[src/rtl/axi_read_arbiter.sv]
// Two-master, single-outstanding AXI read-address arbiter with a fixed three-way address decode.
// Grants round-robin, routes AR to S0/S1 and answers unmapped reads with a one-beat DECERR.
module axi_read_arbiter (
    input  logic        clk,
    input  logic        rst,
    input  logic        arvalid_m0,
    input  logic        arvalid_m1,
    input  logic [31:0] araddr_m0,
    input  logic [31:0] araddr_m1,
    input  logic        arready_s0,
    input  logic        arready_s1,
    input  logic        rlast_hs,
    input  logic        rready_m0,
    input  logic        rready_m1,
    output logic        arready_m0,
    output logic        arready_m1,
    output logic        arvalid_s0_en,
    output logic        arvalid_s1_en,
    output logic [1:0]  grant,
    output logic [1:0]  slave_sel,
    output logic        def_rvalid,
    output logic        busy
);

    typedef enum logic [1:0] {
        StIdle,
        StAddr,
        StData,
        StDef
    } state_e;

    localparam logic [1:0] SelS0   = 2'd0;
    localparam logic [1:0] SelS1   = 2'd1;
    localparam logic [1:0] SelDef  = 2'd2;
    localparam logic [1:0] SelNone = 2'd3;

    localparam logic [1:0] GrantNone = 2'b00;
    localparam logic [1:0] GrantM0   = 2'b01;
    localparam logic [1:0] GrantM1   = 2'b10;

    // S0 and S1 together occupy the low 128 KiB; bit 16 picks between them.
    function automatic logic [1:0] decode_addr(input logic [31:0] addr);
        if (addr[31:17] == 15'd0) begin
            return addr[16] ? SelS1 : SelS0;
        end
        return SelDef;
    endfunction

    state_e      state_q, state_d;
    logic [1:0]  grant_q, grant_d;
    logic [1:0]  sel_q, sel_d;
    logic        last_m1_q, last_m1_d;

    logic        any_req;
    logic        win_m1;
    logic [31:0] win_addr;
    logic        granted_rready;

    // last_m1_q high means M1 was the most recent winner.
    always_comb begin
        any_req        = arvalid_m0 | arvalid_m1;
        win_m1         = (arvalid_m0 & arvalid_m1) ? ~last_m1_q : arvalid_m1;
        win_addr       = win_m1 ? araddr_m1 : araddr_m0;
        granted_rready = (grant_q[0] & rready_m0) | (grant_q[1] & rready_m1);
    end

    always_comb begin
        state_d       = state_q;
        grant_d       = grant_q;
        sel_d         = sel_q;
        last_m1_d     = last_m1_q;
        arready_m0    = 1'b0;
        arready_m1    = 1'b0;
        arvalid_s0_en = 1'b0;
        arvalid_s1_en = 1'b0;
        def_rvalid    = 1'b0;

        unique case (state_q)
            StIdle: begin
                if (any_req) begin
                    state_d   = StAddr;
                    grant_d   = win_m1 ? GrantM1 : GrantM0;
                    sel_d     = decode_addr(win_addr);
                    last_m1_d = win_m1;
                end
            end

            StAddr: begin
                unique case (sel_q)
                    SelS0: begin
                        arvalid_s0_en = 1'b1;
                        arready_m0    = grant_q[0] & arready_s0;
                        arready_m1    = grant_q[1] & arready_s0;
                        if (arready_s0) begin
                            state_d = StData;
                        end
                    end
                    SelS1: begin
                        arvalid_s1_en = 1'b1;
                        arready_m0    = grant_q[0] & arready_s1;
                        arready_m1    = grant_q[1] & arready_s1;
                        if (arready_s1) begin
                            state_d = StData;
                        end
                    end
                    SelDef: begin
                        arready_m0 = grant_q[0];
                        arready_m1 = grant_q[1];
                        state_d    = StDef;
                    end
                    default: begin
                        // Unreachable selection; fall back to idle rather than lock up.
                        state_d = StIdle;
                        grant_d = GrantNone;
                        sel_d   = SelNone;
                    end
                endcase
            end

            StData: begin
                if (rlast_hs) begin
                    state_d = StIdle;
                    grant_d = GrantNone;
                    sel_d   = SelNone;
                end
            end

            StDef: begin
                def_rvalid = 1'b1;
                if (granted_rready) begin
                    state_d = StIdle;
                    grant_d = GrantNone;
                    sel_d   = SelNone;
                end
            end

            default: begin
                state_d = StIdle;
                grant_d = GrantNone;
                sel_d   = SelNone;
            end
        endcase
    end

    always_ff @(posedge clk) begin
        if (rst) begin
            state_q   <= StIdle;
            grant_q   <= GrantNone;
            sel_q     <= SelNone;
            last_m1_q <= 1'b1;
        end else begin
            state_q   <= state_d;
            grant_q   <= grant_d;
            sel_q     <= sel_d;
            last_m1_q <= last_m1_d;
        end
    end

    assign grant     = grant_q;
    assign slave_sel = sel_q;
    assign busy      = (state_q != StIdle);

endmodule

[config.mk]
export PLATFORM = ihp-sg13g2
export DESIGN_NAME = axi_read_arbiter
export DESIGN_NICKNAME = d
export VERILOG_FILES = /design/src/rtl/axi_read_arbiter.sv
export SDC_FILE = /design/constraint.sdc
export NUM_CORES = 1
export LEC_CHECK = 0
export BUFFER_PORTS_ARGS = -buffer_cell sg13g2_buf_1
export CAP_MARGIN = 15
export CORE_AREA = 20 20 83 86
export CTS_CLUSTER_SIZE = 5
export DETAILED_ROUTE_END_ITERATION = 7
export DIE_AREA = 0 0 103 106
export PLACE_DENSITY = 0.69
export SETUP_SLACK_MARGIN = 0.02
export SYNTH_ARGS = -nofsm -noshare
export SYNTH_HDL_FRONTEND = slang
export SYNTH_SLANG_ARGS = --single-unit
[constraint.sdc]
create_clock -name clk -period 0.9 [get_ports clk]
set_input_delay 0.135 -clock clk [delete_from_list [all_inputs] [get_ports clk]]
set_output_delay 0.135 -clock clk [all_outputs]
set_load 0.03 [all_outputs]
# After elaboration in Yosys (flattened, before gate mapping)
# Index checks and enable logic that the tools add are counted.
# word_totals
inputBits,73
wordCells,66
regBits,7
output_inout_bits,10
# op_classes
reduce_logical,8
n_bitwise,10
eq_ne,11
muxes,33
# ops
op,count
32-bit 2-to-1 mux,1
2-bit 2-to-1 mux,14
2-bit case mux with 4 select lines,3
15-bit zero test,1
1-bit 2-to-1 mux,12
2-bit != test (second input constant),4
1-bit bitwise AND,7
2-bit == test (second input constant),3
3-bit != test (second input constant),2
1-bit case mux with 3 select lines,2
2-bit case mux with 3 select lines,1
5-bit AND reduction,1
2-bit by 1-bit == test with 1-bit output (second input constant),2
2-bit zero test,2
4-bit AND reduction,1
3-bit OR reduction,1
1-bit OR,2
2-bit AND reduction,1
2-bit nonzero test,1
1-bit inverter,1

# Depth between registers and ports, before layout
# Gate-level depths: netlist of the first run.
# logic_depth
ltp_word,10
mapped_depth,5
ltp_nobuf,4

# Worst setup path before layout of the first run
# No wires, ideal clock.
# synth_path
path_kind,register to register
startpoint,register grant_q[0] (netlist: grant[0])
endpoint,register grant_q[0] (netlist: grant[0])
t_arrival_ns,0.833
t_required_ns,0.776
path_buffers,1
slack_ns,-0.057
stages_incl_launch_ff,6
cell_sequence,dfrbpq_1 a22oi_1 a221oi_1 buf_2 nand4_1 a21oi_1
# synth_between
elab_chain_cells,4
# synth_lines
element,line_no,text
from (decl),50,"logic [1:0] grant_q, grant_d;"
from (signal assigned),148,grant_q <= GrantNone;
from (signal assigned),153,grant_q <= grant_d;
1-bit bitwise AND,64,granted_rready = (grant_q[0] & rready_m0) | (grant_q[1] & rready_m1);
1-bit OR,64,
2-bit != test (no source line),n/a,
4-bit AND reduction (no source line),n/a,
# Every way passes these cells.
# A chain may end at the register's enable or synchronous reset.

# Worst setup path after layout of the first run
# layout_path
startpoint,register state_q[1]
endpoint,register sel_q[0] (netlist: slave_sel[0])
# layout_between
elab_chain_cells,3
elab_cells_between_ends,10
cone_classes,eq/ne (7); mux (1); reduce/logical (2)
# layout_lines
element,line_no,text
from (decl),49,"state_e state_q, state_d;"
from (signal assigned),147,state_q <= StIdle;
from (signal assigned),152,state_q <= state_d;
2-bit by 1-bit == test with 1-bit output (tied with other cells),78,unique case (state_q)
2-bit != test (no source line),n/a,
4-bit AND reduction (no source line),n/a,
to (signal assigned),149,sel_q <= SelNone;
to (signal assigned),154,sel_q <= sel_d;
to (decl),51,"logic [1:0] sel_q, sel_d;"
# Parallel ways exist; a longest one is shown, timed or not.

==> impl_metrics.ini, run 1 <==
[critical_path]
endpoint_arrival_time_on_the_critical_path_ns = 0.97
critical_path.max_stage_delay_ns = 0.21
cpLargestDelayFamily = compound AO/OA/AOI/OAI gates
worstPathBufferInverterCount = 1
setup.worst_path.end_class = flip-flop
cp-start-kind = flip-flop
setup.worst_path.class = reg2reg
crit_path_max_fanout = 6
crit_slowest_cell = sg13g2_dfrbpq_2
crit_chain = nand2b_2 > buf_1 > a21o_2 > and2_1 > a221oi_1
worst_ep_required_time_ns = 0.91

[layout]
insertedDiodeCount = 0
area_delta_synth_final_pct = 70.8
filler_cell_count = 257
layout.nets = 236
drive_above_1_share_pct = 21.6
layoutNonFillerInstCount = 162
layout.cells.most_common = sg13g2_buf_1
area.sequential_um2 = 354
multi_input_combinational_cell_area_um2 = 742
layout.cells.most_common_list = sg13g2_buf_1, sg13g2_buf_2, sg13g2_tiehi

[sta]
clock-skew-final_ns = 0.00585
clock.fmax_mhz = 1050
slew_at_the_pin_closest_to_its_max_slew_limit_ns = 0.175
worst_hold_slack_ns = 0.221
timing.final.crit_share_pct = 106
drv_fanout = 0
timing.final.ws_setup_ns = -0.0540
rsz0062_at_grt = yes
final-max-slew-violation-count = 0
setup_viol = 10
hold_viol = 0
finalCriticalPeriod_ns = 0.954
timing.max_slew.rel_slack_pct = 93.0

[route]
final_antenna_net_count = 0
vias = 842
routed-wl-metal3_um = 1840
remaining_drc_errors = 0
drt_first_iter_violations = 55
totalWireLength_um = 3500
routed.top_layer = Metal4
post_drt_via_cell_ratio = 5.20
wirelength_metal2_um = 1620
drt-wirelength-per-cell_um = 21.6
metal4RoutedLength_um = 42
firstDrtPassIters = 4

[clock_network]
cts.sinks = 7
clk_transition_reported_paths_ns = 0.05
cts_max_path_buffers = 2
clock_tree.root_cell = sg13g2_buf_2
cts_inserted_buffers = 3
htree_num_levels = 1
tritoncts = done
insertion_delay_ns = 0.15

[place]
place.detailed.hpwl_um = 3040
port_buffers = 50
place_inst = 148
gp_congestion = 0.630

[logic_synthesis]
synth_top_area_cell = sg13g2_dfrbpq_1
leading_register_cell_type_out_of_synthesis = sg13g2_dfrbpq_1
yosys_register_bits = 7
post_synth_inst_count = 75
synth_sequential_area_ratio_pct = 31.4
post_synth_num_cell_types = 25
synth_top_area_share_pct = 31.4
netlist_area_um2 = 1090
total_number_of_yosys_warnings = 1
post_synth_main_area_contributors = sg13g2_dfrbpq_1, sg13g2_nor4_2, sg13g2_a21o_1
synthesis.area_per_instance_um2 = 14.6

[flow_run]
drv.max_cap_violation_count = 0

[pwr]
total_leakage_power_nw = 123
power.sequential.fraction_pct = 41.9
clockPowerShare_pct = 10.2
combinationalPowerShare_pct = 47.9
p_sw_share_pct = 33.7
power.net_switching_uw = 468
internal-power_uw = 920
power_per_cell_area_nw_per_um2 = 744
ir_worst_vdd_uv = 6090

[floorplan]
die-height_um = 106
well_tap_count = 0
die_width_um = 103
placeableCoreArea_um2 = 3770
std_cell_rows = 16
initial_utilization_pct = 28.9
pin_count = 83
area_of_the_die_um2 = 10900

[global_route]
first_global_vias = 861
grt_pass1_wl_um = 5540
groute.usage.overall_pct = 4.64
maximum_number_of_pins_on_one_net_before_global_route_repair = 9
overflow = 0
initial_antenna_violation_count = 0

[outcome]
status = complete, but fails checks
violated_checks = negative setup slack

[worst_hold_path]
holdCritPathClass = in2reg
final timing paths:
kind | startpoint | endpoint | slack, ns | cells after the start
setup reg to reg | state_q[1] | slave_sel[0] | -0.05 | 5
hold / removal | rst | grant[1] | 0.22 | 2
hold reg to reg | last_m1_q | last_m1_q | 0.38 | 2
setup / recovery | state_q[1] | slave_sel[0] | -0.05 | 5
registers in the layout (all words and copies together) (netlist names):
signal	flops
grant	2
state_q	2
last_m1_q	1
slave_sel	2
routing by layer:
layer	vias up	track usage, %
Metal5	-	0
Metal4	0	0
Metal3	16	7.87
Metal2	370	11.2
Metal1	456	-
synthesized netlist by cell type (3+ instances only):
library cell     count
sg13g2_a21oi_1       7
sg13g2_dfrbpq_1      7
sg13g2_a21o_1        6
sg13g2_inv_1         6
sg13g2_and2_1        5
sg13g2_nor3_1        5
sg13g2_nor4_2        5
sg13g2_nor4_1        4
sg13g2_mux2_1        3
sg13g2_nand3_1       3
sg13g2_nand4_1       3
cell families (layout without fill, tap and decap cells):
family / after synthesis / in the layout / synth area share [%]
buffers and inverters: 7 / 88 / 3.82
other: 1 / 7 / 0.664
AO/OA/AOI/OAI: 18 / 18 / 18.3
flip-flops: 7 / 7 / 31.4
multiplexers: 3 / 3 / 4.98
AND/OR/NAND/NOR: 39 / 39 / 40.9
worst register-to-register path: cells and delay by family (launching register included):
family / cells / stage delay (ns)
simple gates: 2 / 0.23
compound gates: 2 / 0.29
buf+inv: 1 / 0.09
flops: 1 / 0.21
through the flow:
stage                     setup WS (ns)  utilization (%)  total power [mW]  TNS [ns]  cell area (um^2)
final                           -0.0540             49.4              1.39    -0.265              1870
after global routing             -0.118             49.4              1.48    -0.897              1870
after CTS                       -0.0548             48.2              1.35    -0.316              1820
after detailed placement        -0.0717             43.3              1.12    -0.125              1630
after global placement          -0.0422             43.3              1.10   -0.0555              1630
after floorplan                -0.00777                -             0.912   -0.0127              1140
what timing repair did:
action / 4_1_cts / 5_1_grt
setup buffers: 10 / 1
endpoints found under the setup margin: 11 / 13
pin swaps: 16 / 3
resized for setup: 19 / 9
hold buffers: 0 / 0
layout make-up:
type / count / area share, %
Multi-Input combinational cell: 60 / 39.8
Timing Repair Buffer: 78 / 34.8
Sequential cell: 7 / 19.0
Tie cell: 7 / 2.72
Inverter: 6 / 1.95
Clock buffer: 3 / 1.46
Clock inverter: 1 / 0.292
power groups by stage:
stage	Combinational, mW	Clock [mW]	Sequential, mW
after floorplan	0.286	0	0.626
after global placement	0.510	0	0.590
after detailed placement	0.523	0	0.593
after CTS	0.631	0.146	0.577
after global routing	0.731	0.156	0.591
final	0.664	0.141	0.582
(Power assumes the default switching activity.)
==> run 2, diff against run 1 <==
Clock period 0.9 ns to 1.1 ns, I/O delays scaled along.
==> run 2 against run 1 <==
  * Total power shrank 28%
  * Clock-buffer cell count is the same
  * Largest power group is now sequential cells
  * Sequential share of layout area grew 3.2 points
  * First-iteration DRC count shrank 64%
  * Design area shrank 15%
  * Highest routed layer unchanged
  * Sequential power shrank 17%
  * Worst setup slack gained 0.17 ns
  * Final cell count shrank 14%
  * Register-to-register slack gained 0.18 ns
  * Non-clock buffer count shrank 23
  * The flow now finishes without violations
  * Via count shrank 12%
==> impl_metrics.ini, run 2 (same netlist as run 1, synthesis figures left out) <==
[outcome]
status = finished clean

[floorplan]
die_width_um = 103
pin_count = 83
initial_utilization_pct = 28.9
std_cell_rows = 16
area_of_the_die_um2 = 10900
die-height_um = 106
placeableCoreArea_um2 = 3770
well_tap_count = 0

[layout]
area.sequential_um2 = 350
insertedDiodeCount = 0
area_delta_synth_final_pct = 44.9
multi_input_combinational_cell_area_um2 = 706
filler_cell_count = 255
layout.nets = 213
drive_above_1_share_pct = 14.4
layout.cells.most_common = sg13g2_buf_1
layoutNonFillerInstCount = 139
layout.cells.most_common_list = sg13g2_buf_1, sg13g2_buf_2, sg13g2_inv_1, sg13g2_tiehi

[global_route]
grt_pass1_wl_um = 4810
groute.usage.overall_pct = 4.05
first_global_vias = 767
maximum_number_of_pins_on_one_net_before_global_route_repair = 9
initial_antenna_violation_count = 0
overflow = 0

[clock_network]
tritoncts = done
htree_num_levels = 1
cts_max_path_buffers = 2
insertion_delay_ns = 0.15
clock_tree.root_cell = sg13g2_buf_2
clk_transition_reported_paths_ns = 0.05
cts.sinks = 7
cts_inserted_buffers = 3

[sta]
final-max-slew-violation-count = 0
timing.final.crit_share_pct = 89.7
slew_at_the_pin_closest_to_its_max_slew_limit_ns = 0.182
drv_fanout = 0
timing.max_slew.rel_slack_pct = 92.8
hold_viol = 0
clock-skew-final_ns = 0.00375
setup_viol = 0
clock.fmax_mhz = 1010
rsz0062_at_grt = no
setup-tns-final_ns = 0
finalCriticalPeriod_ns = 0.987

[worst_hold_path]
holdCritPathClass = in2reg

[route]
wirelength_metal2_um = 1260
remaining_drc_errors = 0
firstDrtPassIters = 3
routed-wl-metal3_um = 1850
post_drt_via_cell_ratio = 5.30
drt-wirelength-per-cell_um = 22.5
vias = 737
final_antenna_net_count = 0
metal4RoutedLength_um = 24
totalWireLength_um = 3130
drt_first_iter_violations = 20

[place]
place_inst = 134
gp_congestion = 0.618
port_buffers = 50
place.detailed.hpwl_um = 2850

[critical_path]
cp-start-kind = flip-flop
setup.worst_path.end_class = output port
endpoint_arrival_time_on_the_critical_path_ns = 0.82
crit_path_max_fanout = 8
setup.worst_path.class = reg2out
worst_ep_required_time_ns = 0.94
r2r_setup_slack_ns = 0.13

[pwr]
power_per_cell_area_nw_per_um2 = 634
total_leakage_power_nw = 139
ir_worst_vdd_uv = 5110

[flow_run]
drv.max_cap_violation_count = 0
[run 2: cell count changes in the layout (fill, tap and decap cells not counted), moves of 2 or more]
cell	change
sg13g2_inv_2	-2
sg13g2_buf_8	-4
sg13g2_buf_1	-18
sg13g2_dfrbpq_2	-2
sg13g2_dfrbpq_1	+2
sg13g2_nor3_2	-2
sg13g2_nor3_1	+2
sg13g2_inv_1	+2
[run 2: path summary, 6_finish.rpt]
path | endpoint | start | cells after the start
setup / recovery | arready_m0 | slave_sel[1] | 5
hold / removal | grant[1] | rst | 2
setup reg to reg | slave_sel[0] | state_q[0] | 5
hold reg to reg | slave_sel[1] | slave_sel[1] | 2
[run 2: per-layer routing]
metal   vias to the layer above  share of wire [%]  track usage [%]
Metal1                      412                  -                -
Metal2                      319                 40             8.55
Metal4                        0               0.77                0
Metal5                        -                  0                0
Metal3                        6                 59             7.70
[run 2: critical path: stages, from the launching register on]
cell	delay, ns
sg13g2_dfrbpq_2	0.22
sg13g2_inv_1	0.06
sg13g2_nand3_1	0.10
sg13g2_a21oi_2	0.08
sg13g2_and2_1	0.10
sg13g2_buf_2	0.11
[run 2: cell type report]
class / count / area share, %
sequential: 7 / 22.1
clock buffer: 3 / 1.72
inverter: 6 / 2.06
clock inverter: 1 / 0.344
multi-input combinational: 60 / 44.6
timing repair buffer: 55 / 25.9
tie: 7 / 3.21
[run 2: timing repair]
| action | CTS | global route |
|---|---|---|
| hold buffers | 0 | 0 |
| endpoints found under the setup margin | 2 | 7 |
| resized for setup | 2 | 8 |
| setup buffers | 1 | 0 |
[run 2: report_power, final]
part	total, mW	internal (mW)	switching, mW
combinational	0.406	0.181	0.225
clock	0.115	0.0565	0.0588
sequential	0.482	0.429	0.0535
total	1.00	0.666	0.338
[run 2: through the flow]
stage | power [mW] | hold WS, ns | utilization (%) | setup slack, ns | instance area, um^2
finish | 1.00 | 0.241 | 41.9 | 0.113 | 1580
global route | 1.07 | 0.265 | 41.9 | 0.0228 | 1580
CTS | 0.995 | 0.244 | 41.4 | 0.0460 | 1560
detailed placement | 0.869 | 0.365 | 40.2 | 0.0838 | 1520
global placement | 0.860 | 0.363 | 40.2 | 0.123 | 1520
floorplan | 0.734 | 0.218 | - | 0.143 | 1140
